--- src/rtl/bcd_conv_arbiter_pkg.sv ---
`default_nettype none
// ============================================================================
// bcd_conv_arbiter_pkg : shared state encoding and BCD constants
// Rev 1.0
// ============================================================================
package bcd_conv_arbiter_pkg;

  localparam logic [1:0] ST_IDLE   = 2'd0;
  localparam logic [1:0] ST_LAUNCH = 2'd1;
  localparam logic [1:0] ST_WAIT   = 2'd2;
  localparam logic [1:0] ST_RESP   = 2'd3;

  typedef enum logic [1:0] {
    S_IDLE   = ST_IDLE,
    S_LAUNCH = ST_LAUNCH,
    S_WAIT   = ST_WAIT,
    S_RESP   = ST_RESP
  } state_e;

  localparam int BCD_MAX = 999;
  localparam int BCD_W   = 12;

endpackage
`default_nettype wire

--- src/rtl/bcd_conv_arbiter_rr_pick.sv ---
`default_nettype none
// ============================================================================
// bcd_conv_arbiter_rr_pick : combinational round-robin pick, first at ptr+1
// Rev 1.0
// ============================================================================
module bcd_conv_arbiter_rr_pick #(
  parameter  int N_REQ = 4,
  localparam int IDX_W = $clog2(N_REQ)
) (
  input  logic [N_REQ-1:0] req,
  input  logic [N_REQ-1:0] mask,
  input  logic [IDX_W-1:0] ptr,
  output logic [IDX_W-1:0] gnt,
  output logic             any
);

  logic [N_REQ-1:0] eligible;
  logic [IDX_W-1:0] idx;

  always_comb begin
    eligible = req & ~mask;
    gnt      = '0;
    any      = 1'b0;
    idx      = '0;
    // Walk from ptr+1 around the ring; the first eligible hit wins.
    for (int i = 1; i <= N_REQ; i++) begin
      idx = IDX_W'((int'(ptr) + i) % N_REQ);
      if (!any && eligible[idx]) begin
        any = 1'b1;
        gnt = idx;
      end
    end
  end

endmodule
`default_nettype wire

--- src/rtl/bcd_conv_arbiter.sv ---
`default_nettype none
// ============================================================================
// bcd_conv_arbiter : shares one binary-to-BCD converter among N_REQ clients
// Rev 1.0
// ============================================================================
module bcd_conv_arbiter
  import bcd_conv_arbiter_pkg::*;
#(
  parameter int N_REQ   = 4,
  parameter int BIN_W   = 10,
  parameter int TIMEOUT = 31
) (
  input  logic                   clk,
  input  logic                   reset_n,
  input  logic [N_REQ-1:0]       req,
  input  logic [N_REQ*BIN_W-1:0] bin_in,
  output logic [N_REQ-1:0]       ack,
  output logic [BCD_W-1:0]       resp_bcd,
  output logic                   resp_err,
  output logic                   busy,
  output logic                   conv_start,
  output logic [BIN_W-1:0]       conv_bin,
  input  logic                   conv_ready,
  input  logic                   conv_done_tick,
  input  logic [3:0]             conv_bcd2,
  input  logic [3:0]             conv_bcd1,
  input  logic [3:0]             conv_bcd0
);

  localparam int IDX_W = $clog2(N_REQ);
  localparam int WD_W  = $clog2(TIMEOUT + 1);

  state_e            state_q, state_d;
  logic [IDX_W-1:0]  ptr_q, ptr_d;
  logic [IDX_W-1:0]  gnt_q, gnt_d;
  logic [BIN_W-1:0]  conv_bin_q, conv_bin_d;
  logic [BCD_W-1:0]  resp_bcd_q, resp_bcd_d;
  logic              resp_err_q, resp_err_d;
  logic [WD_W-1:0]   wd_q, wd_d;
  logic              first_idle_q, first_idle_d;

  logic [N_REQ-1:0]  pick_mask;
  logic [IDX_W-1:0]  pick_gnt;
  logic              pick_any;
  logic [BIN_W-1:0]  pick_bin;

  // Hide the just-served requester for one cycle so a late req drop is not re-served.
  assign pick_mask = first_idle_q ? (N_REQ'(1) << gnt_q) : '0;
  assign pick_bin  = bin_in[int'(pick_gnt)*BIN_W +: BIN_W];

  bcd_conv_arbiter_rr_pick #(.N_REQ(N_REQ)) u_rr_pick (
    .req  (req),
    .mask (pick_mask),
    .ptr  (ptr_q),
    .gnt  (pick_gnt),
    .any  (pick_any)
  );

  always_comb begin
    state_d      = state_q;
    ptr_d        = ptr_q;
    gnt_d        = gnt_q;
    conv_bin_d   = conv_bin_q;
    resp_bcd_d   = resp_bcd_q;
    resp_err_d   = resp_err_q;
    wd_d         = wd_q;
    first_idle_d = 1'b0;
    case (state_q)
      S_IDLE: begin
        if (pick_any && conv_ready) begin
          gnt_d      = pick_gnt;
          conv_bin_d = pick_bin;
          if (pick_bin > BIN_W'(BCD_MAX)) begin
            resp_err_d = 1'b1;
            resp_bcd_d = '0;
            state_d    = S_RESP;
          end else begin
            state_d    = S_LAUNCH;
          end
        end
      end
      S_LAUNCH: begin
        wd_d    = '0;
        state_d = S_WAIT;
      end
      S_WAIT: begin
        // A done tick in the timeout cycle still delivers the real result.
        if (conv_done_tick) begin
          resp_bcd_d = {conv_bcd2, conv_bcd1, conv_bcd0};
          resp_err_d = 1'b0;
          state_d    = S_RESP;
        end else if (wd_q == WD_W'(TIMEOUT)) begin
          resp_bcd_d = '0;
          resp_err_d = 1'b1;
          state_d    = S_RESP;
        end else begin
          wd_d = wd_q + WD_W'(1);
        end
      end
      S_RESP: begin
        ptr_d        = gnt_q;
        first_idle_d = 1'b1;
        state_d      = S_IDLE;
      end
      default: state_d = S_IDLE;
    endcase
  end

  always_ff @(posedge clk or negedge reset_n) begin
    if (!reset_n) begin
      state_q      <= S_IDLE;
      ptr_q        <= IDX_W'(N_REQ - 1);
      gnt_q        <= '0;
      conv_bin_q   <= '0;
      resp_bcd_q   <= '0;
      resp_err_q   <= 1'b0;
      wd_q         <= '0;
      first_idle_q <= 1'b0;
    end else begin
      state_q      <= state_d;
      ptr_q        <= ptr_d;
      gnt_q        <= gnt_d;
      conv_bin_q   <= conv_bin_d;
      resp_bcd_q   <= resp_bcd_d;
      resp_err_q   <= resp_err_d;
      wd_q         <= wd_d;
      first_idle_q <= first_idle_d;
    end
  end

  assign ack        = (state_q == S_RESP) ? (N_REQ'(1) << gnt_q) : '0;
  assign busy       = (state_q != S_IDLE);
  assign conv_start = (state_q == S_LAUNCH);
  assign conv_bin   = conv_bin_q;
  assign resp_bcd   = resp_bcd_q;
  assign resp_err   = resp_err_q;

endmodule
`default_nettype wire

--- config.mk ---
export PLATFORM = asap7
export DESIGN_NAME = bcd_conv_arbiter
export DESIGN_NICKNAME = d
export VERILOG_FILES = /design/src/rtl/bcd_conv_arbiter_pkg.sv /design/src/rtl/bcd_conv_arbiter_rr_pick.sv /design/src/rtl/bcd_conv_arbiter.sv
export SDC_FILE = /design/constraint.sdc
export NUM_CORES = 1
export LEC_CHECK = 0
export BUFFER_PORTS_ARGS = -buffer_cell BUFx2_ASAP7_75t_R
export CELL_PAD_IN_SITES_DETAIL_PLACEMENT = 1
export CELL_PAD_IN_SITES_GLOBAL_PLACEMENT = 1
export CORE_UTILIZATION = 37
export CORNER = WC
export DETAILED_ROUTE_END_ITERATION = 12
export PLACE_DENSITY_LB_ADDON = 0.1
export SETUP_SLACK_MARGIN = 40.0
export SYNTH_ARGS = -nofsm -noshare
export SYNTH_HDL_FRONTEND = slang
export SYNTH_SLANG_ARGS = --single-unit
export TNS_END_PERCENT = 30
--- constraint.sdc ---
# times in ps, capacitances in fF
create_clock -name clk -period 630 [get_ports clk]
set_input_delay 94.5 -clock clk [delete_from_list [all_inputs] [get_ports clk]]
set_output_delay 94.5 -clock clk [all_outputs]
set_load 0.5 [all_outputs]
==> results.md, run 1 <==
- Summing all non-filler instances in the final layout gives an area of slightly above 50 um2.
- For this run, the total global-route usage over all layers was measured as 0.0788.
- The number of nets with antenna violations after routing is 0.
- For this block, the routed nets add up to slightly below 1000 um of wire.
- The final sum of negative setup slack is 0 ps.
- Counting every instance in the synthesized netlist gives between 300 and 400.
- The post-detailed-route wirelength per cell is around 1.9 um.
- The instance count after placement with tap cells included is approximately 510.
- The I/O pin count is 89.
- The largest vdd supply drop is about 0.0023 V.
- The arrival time at the worst endpoint is roughly 640 ps.
- STA classifies the critical path startpoint as a flop.
- Once layout is complete, the cells apart from fillers number just over 500.
- The number of fill cells is between 800 and 900.
- Of the cells placed in the final design, the portion with a size suffix greater than 1 is 0.454.
- The number of max-cap violations is 0.
- The residual overflow from global routing is 0.
- The worst setup path is captured at a flop.
- The H-tree was split into 2 levels.
- The critical path contains buffers and inverters numbering 2 combined.
- The number of global-route vias before repair is ~3300.
- The clock period minus worst slack is 598 ps.
- The overall via count from detail_route is 3346.
- The peak clock frequency supported by timing is 1.67 GHz.
- The critical path crosses 9 cells after its start point.
- The area fraction of the dominant cell type after synthesis is 0.333.
- The detail-routed via count per cell is about 6.4.
- The signal on the critical path passes through BUFx3, OR3x1, AO32x1, AO21x1, AO33x2, OA33x2, OR4x1, BUFx6f, OAI22x1.
- The compound-cell area share of the yosys netlist is 0.360.
- The run finished with clean final reports.
- Counting along the longest clock path gives a buffer depth of 2.
- The CTS sink count is 35.
- The static leakage is ~470 nW.
- The share of the yosys chip area belonging to registers is 0.333.
- Once placement finished, the instance area stood at 49.5 um2.
- The power density over the cells is about 8000 nW/um2.
- The final antenna diode count is 0.
- The floorplan has 38 rows.
- The worst pin sits at a relative slew slack of 0.401.
- Before CTS, the worst setup slack after placement is roughly 18 ps.
- The required time of the critical path is 676 ps.
- A synthesized cell averages about 0.13 um2.
- The core region is 106 um2.
- At the end of routability-driven placement, the weighted congestion stood at a little over 0.5.
- Of the total synthesized cell area, the portion taken by XOR and XNOR cells is 0.
- TritonCTS created 5 clock buffers.
- From bottom edge to top edge, the die measures around 12 um.
- The path class of the tightest hold or removal check is in2async.
- The area of the die is approximately 150 um2.
- The total count of hold-check failures in the final report came to 0.
- Measured on the finished design, the core utilization comes to 0.483.
- The number of different library cells in the post-synthesis netlist is 38.
- The number of port buffers is about 90.
- The net count reported at finish is 502.
- The cell family contributing the most delay on the critical path is compound AO/OA/AOI/OAI gates.
- On the worst path, the slowest cell contributes a delay of around 120 ps.
- The adder and majority gate portion of the synthesized area is 0.
- The number of warning messages in the yosys log is 1.
- The post-synthesis register bit count is 35.
- After clock tree synthesis, the clock-pin slew on the worst setup and hold paths is approximately 53 ps.
- Setup repair after global routing could not meet its margin everywhere.
- Entering global routing, the biggest net connects 26 pins.
- The clock latency at the later pin of the worst-skew pair is around 79 ps.
- The post-detailed-placement half-perimeter wirelength is around 790 um.
- The combinational family with the most area after synthesis is compound AO/OA/AOI/OAI gates.
- Among all stages on the critical path, the largest delay is contributed by DFFASRHQNx1_ASAP7_75t_R.
- In the finished design, the share of the clock period the worst path needs comes to 0.949.
- After synthesis the cells add up to roughly 40 um2.
- In the synthesized netlist the dominant register cell turns out to be DFFASRHQNx1_ASAP7_75t_R.
- The final-report max-slew violation count is 0.
- The actual transition at the worst max-transition pin is between 150 and 200 ps.
- The register cell area after layout is approximately 13 um2.
- The worst-case clock skew is 7.68 ps.
- For this run, asynchronously set or reset flops after synthesis account for 1.00.
- Once routing completed, OpenROAD measured the worst setup slack at roughly 32 ps.
- From left edge to right edge, the die measures approximately 12 um.
- TritonCTS built the clock tree.
- The number of design-rule violations left by the first detailed-router iteration is 47.
- The first global-routing pass estimated 1550 um of wire.
- In the routed design, unresolved DRC markers number 0.
- The cell type with the highest aggregate area in the netlist is DFFASRHQNx1_ASAP7_75t_R.
- In the final layout, the multi-input gates occupy between 20 and 25 um2.
- The final hold slack is approximately 34 ps.
- The area fraction in and, or, nand and nor cells after synthesis is 0.206.
- Setup violations remaining at the end of the flow were counted as 0.
- Measured in cells, the most critical reg-to-reg path has a length of 9.
- The starting density of the core is 0.377.
- The master cell of the clock root buffer is BUFx2_ASAP7_75t_R.
- The largest fanout on the critical path is 14.
- The worst setup path is of the reg2reg kind.
- The layout-stage area growth over the synthesis result is 28.2%.
- Overall power consumption after layout is estimated at between 300 and 400 uW.
- The number of optimization iterations in the first detailed-route pass is 3.
- By area the synthesized netlist is led by DFFASRHQNx1_ASAP7_75t_R (33%), AND2x2_ASAP7_75t_R (6.1%), INVx1_ASAP7_75t_R (5.6%).
## registers in the layout, summed over array words and instances (netlist names)
| name | flops |
|---|---|
| resp_err | 1 |
| state_q | 2 |
| wd_q | 5 |
| first_idle_q | 1 |
| ptr_q | 2 |
| conv_bin | 10 |
| gnt_q | 2 |
| resp_bcd | 12 |
## repair_timing
| item | CTS | global route |
|---|---|---|
| hold buffers | 0 | 0 |
| endpoints found under the setup margin | 23 | 23 |
| setup buffers | 3 | 3 |
| resized for setup | 5 | 10 |
| cloned | 0 | 0 |
| pin swaps | 0 | 2 |
## cells by family (layout without fill, tap and decap cells)
family | count (synthesis) | in the layout
other | 1 | 35
AO/OA/AOI/OAI | 113 | 113
AND/OR/NAND/NOR | 91 | 91
buffers and inverters | 71 | 169
flip-flops | 35 | 35
## routing by layer
| layer | GRT usage | wire length (um) | vias up |
|---|---|---|---|
| M1 | - | - | 1309 |
| M2 | 0.182 | 387 | 1797 |
| M3 | 0.152 | 445 | 187 |
| M4 | 0.0255 | 83 | 53 |
| M5 | 0.0269 | 48 | 0 |
| M6 | 0 | 0 | 0 |
| M7 | 0 | 0 | - |
## cell type report
class	instances	area share
clock buffers	7	0.0146
clock inverters	1	0.00143
inverters	52	0.0448
multi-input cells	204	0.443
flip-flops and latches	35	0.260
well taps	76	0.0434
tie cells	35	0.0300
repair buffers	109	0.163
## cell usage in the layout (no fill, tap or decap), types with 9 or more instances in the layout
master	n
BUFx2_ASAP7_75t_R	106
INVx1_ASAP7_75t_R	51
DFFASRHQNx1_ASAP7_75t_R	35
TIEHIx1_ASAP7_75t_R	35
AND2x2_ASAP7_75t_R	28
NAND2x1_ASAP7_75t_R	24
OA21x2_ASAP7_75t_R	17
OAI21x1_ASAP7_75t_R	15
AO22x1_ASAP7_75t_R	15
OR3x1_ASAP7_75t_R	11
AO21x1_ASAP7_75t_R	11
AO21x2_ASAP7_75t_R	10
AOI211x1_ASAP7_75t_R	10
OA211x2_ASAP7_75t_R	10
AND3x1_ASAP7_75t_R	9
## synth_stat cells, types with 2 or more instances
library cell / instances
INVx1_ASAP7_75t_R: 51
DFFASRHQNx1_ASAP7_75t_R: 35
AND2x2_ASAP7_75t_R: 28
NAND2x1_ASAP7_75t_R: 25
OA21x2_ASAP7_75t_R: 17
AO22x1_ASAP7_75t_R: 15
OAI21x1_ASAP7_75t_R: 15
BUFx2_ASAP7_75t_R: 14
AO21x1_ASAP7_75t_R: 12
OR3x1_ASAP7_75t_R: 11
AOI211x1_ASAP7_75t_R: 10
OA211x2_ASAP7_75t_R: 10
AND3x1_ASAP7_75t_R: 9
AO21x2_ASAP7_75t_R: 9
OR4x1_ASAP7_75t_R: 6
NOR2x1_ASAP7_75t_R: 5
AOI21x1_ASAP7_75t_R: 4
BUFx6f_ASAP7_75t_R: 4
AO31x2_ASAP7_75t_R: 3
AO32x1_ASAP7_75t_R: 3
OR2x2_ASAP7_75t_R: 3
AO33x2_ASAP7_75t_R: 2
AOI221x1_ASAP7_75t_R: 2
AOI22x1_ASAP7_75t_R: 2
OA33x2_ASAP7_75t_R: 2
OAI22x1_ASAP7_75t_R: 2
## worst paths after layout
path                                     to          from  slack [ps]
worst min register to register      wd_q[3]       wd_q[3]          91
max in group asynchronous           wd_q[3]       reset_n         454
worst min-delay path            conv_bin[0]       reset_n          34
worst max-delay path             state_q[1]      gnt_q[0]          32
worst max register to register   state_q[1]      gnt_q[0]          32
min in group clk                resp_bcd[0]  conv_bcd0[0]          64
## power by group
| group | internal, mW | total [mW] | switching, mW |
|---|---|---|---|
| Combinational | 0.132 | 0.260 | 0.128 |
| Sequential | 0.0891 | 0.104 | 0.0152 |
| Clock | 0.0163 | 0.0341 | 0.0178 |
No activity file was read; power rests on OpenSTA's default activity.
==> run 2: changes to the inputs <==
CORE_UTILIZATION = 40   (was 37)
clock period = 700 ps   (was 630 ps; I/O delays follow)
==> results.md, run 2 (synthesis gave the netlist of run 1 again) <==
- The run finished with clean final reports.
- The count of H-tree levels built during CTS is 2 (unchanged).
- The count of standard-cell rows is 36 (-5.3%).
- The post-detailed-route wirelength per cell came to 1.87 um (+0.96%).
- The number of nets with antenna violations after routing was 0 (unchanged).
- The routed wire length on M4 is 73 um (-12%).
- The peak clock frequency supported by timing is 1.57 GHz (-6.3%).
- The starting density of the core was 0.413 (+0.0360).
- The floorplan core area is 96.6 um2 (-8.7%).
- The filler-free cell count of the finished design came to 505 (-2.7%).
- The sum of internal, switching and leakage power came to 348 uW (-13%).
- The clock latency at the later pin of the worst-skew pair came to 80 ps (about the same).
- Setup repair after global routing left no endpoint under its margin.
- The overall via count from detail_route is 3333 (-0.39%).
- The class of the most critical hold timing path is in2async.
- The kind of critical path is reg2reg.
- The detail-routed via count per cell is 6.60 (+2.4%).
- The placement-stage worst setup slack is 37.1 ps (+18.9 ps).
- The critical-path cell with the highest stage delay is DFFASRHQNx1_ASAP7_75t_R.
- The least setup slack across all paths after layout is 61.4 ps (+29.5 ps).
- The flip-flop count of the largest register after layout is 12 (unchanged).
- The launching point of the worst reg2reg path is first_idle_q.
- The number of optimization iterations in the first detailed-route pass is 2 (-1).
- The total count of hold-check failures in the final report is 0 (unchanged).
- The M3 wire length came to 448 um (+0.67%).
- The final sum of negative setup slack is 0 ps (unchanged).
- The global-route wire length before repair came to 1520 um (-2.1%).
- The residual overflow from global routing is 0 (unchanged).
- The CTS sink count is 35 (unchanged).
- The remaining max-slew budget at the tightest pin is 0.200 (-0.200).
- The arrival time at the worst endpoint is 687 ps (+43 ps).
- The master cell of the clock root buffer is BUFx2_ASAP7_75t_R.
- The number of fill cells is 733 (-9.2%).
- The clock transition at the register clock pins on the worst setup and hold paths after CTS is 55 ps (+3 ps).
- The register cell area after layout is 13.3 um2 (unchanged).
- The area occupied by multi-input gates is 22.6 um2 (-0.32%).
- The largest net degree at the start of global routing came to 36 (+38%).
- The final antenna diode count is 0 (unchanged).
- The number of global-route vias before repair is 3274 (-0.061%).
- The number of max-cap violations is 0 (unchanged).
- The I/O pin count is 89 (unchanged).
- The die outline height came to 12.0 um (-3.2%).
- The number of design rule violations left after detail routing is 0 (unchanged).
- The static leakage came to 452 nW (-4.3%).
- STA classifies the critical path startpoint as a flop.
- The actual transition at the worst max-transition pin is 256 ps (+64.1 ps).
- The routability congestion estimate is 0.531 (+3.5%).
- The largest fanout on the critical path was 14 (unchanged).
- The share of the clock period used by the worst path after layout came to 0.912 (-0.0370).
- The finished layout cell area was 49.8 um2 (-2.5%).
- The logic depth of the worst register-to-register path is 8 (-1).
- The ratio of cells with drive above 1 in the final layout is 0.436 (-0.0172).
- The number of port buffers was 88 (unchanged).
- The TritonCTS buffer count is 5 (unchanged).
- The number of design-rule violations left by the first detailed-router iteration is 65 (+38%).
- The required time of the critical path is 748 ps (+72 ps).
- Walking the worst path, the cells encountered are OR3x1, AND4x1, AO221x1, NAND2x1, AOI21x1, AO33x2, OR4x2, AOI221x1.
- The clock period minus worst slack came to 639 ps (+40.5 ps).
- The maximum cell stage delay along the critical path is 126 ps (+9 ps).
- The net count reported at finish is 492 (-2.0%).
- The maximum count of clock buffers along a single path came to 2 (unchanged).
- The final-report max-slew violation count is 0 (unchanged).
- The power density over the cells is 6970 nW/um2 (-11%).
- The overall die width was 12.0 um (-3.2%).
- The most common cell after layout, fill and taps aside is BUFx2_ASAP7_75t_R.
- The post-detailed-placement half-perimeter wirelength is 763 um (-2.8%).
- STA classifies the critical path endpoint as a flop.
- The all-layer global routing usage came to 0.0795 (+0.000706).
- In the layout the commonest cells are BUFx2_ASAP7_75t_R (100), INVx1_ASAP7_75t_R (51), DFFASRHQNx1_ASAP7_75t_R (35), TIEHIx1_ASAP7_75t_R (35), AND2x2_ASAP7_75t_R (28).
- The placed standard-cell area is 48.7 um2 (-1.6%).
- The final routed wirelength across all metal layers is 946 um (-1.8%).
- The final number of setup-violating endpoints was 0 (unchanged).
- The area of the die is 144 um2 (-6.3%).
- The largest vdd supply drop is 0.00214 V (-7.3%).
- The M2 wire length is 365 um (-5.7%).
- The worst-case clock skew is 9.72 ps (+2.04 ps).
- In this run the worst setup path begins at first_idle_q.
- The instance count after placement with tap cells included is 493 (-2.4%).
- The layout-stage area growth over the synthesis result is 25.1%.
- The clock tree from TritonCTS is done.
run 2: final timing paths:
| kind | to | slack (ps) |
|---|---|---|
| max reg2reg | resp_err | 61 |
| min | gnt_q[1] | 65 |
| max in group asynchronous | ptr_q[1] | 528 |
| min reg2reg | wd_q[2] | 89 |
| max | resp_err | 61 |
| min in group clk | state_q[1] | 69 |
run 2: repair_timing:
action                                  CTS  global route
hold buffers                              0             0
cloned                                    0             0
setup buffers                             0             4
resized for setup                         1             0
endpoints found under the setup margin   11            14
run 2: worst max-delay path, delay by kind of cell (launching register included):
family          cells  cell delay, ps
compound gates      4             207
simple gates        4             270
flops               1             126
run 2: per-layer routing:
metal / global-route usage / part of all wire
M7: 0 / 0
M6: 0 / 0
M3: 0.158 / 0.47
M2: 0.175 / 0.39
M4: 0.0217 / 0.077
M5: 0.0340 / 0.061
run 2: report_power, final:
| group | leakage, nW | internal [mW] | switching (mW) | total, mW |
|---|---|---|---|---|
| Combinational | 354 | 0.112 | 0.110 | 0.222 |
| Sequential | 86.1 | 0.0802 | 0.0161 | 0.0964 |
| Clock | 11.8 | 0.0117 | 0.0169 | 0.0286 |
run 2: cell type report:
| cell class | instances | area share |
|---|---|---|
| Multi-Input combinational cell | 204 | 0.453 |
| Sequential cell | 35 | 0.266 |
| Timing Repair Buffer | 99 | 0.147 |
| Inverter | 52 | 0.0459 |
| Tap cell | 72 | 0.0421 |
| Tie cell | 35 | 0.0307 |
| Clock buffer | 6 | 0.0114 |
| Clock inverter | 2 | 0.00351 |
run 2: per-stage QoR:
step                utilization  hold WS (ps)
floorplan                     -          62.2
global placement          0.504          89.1
detailed placement        0.504          90.0
CTS                       0.512          68.1
global route              0.516          64.0
finish                    0.516          65.1
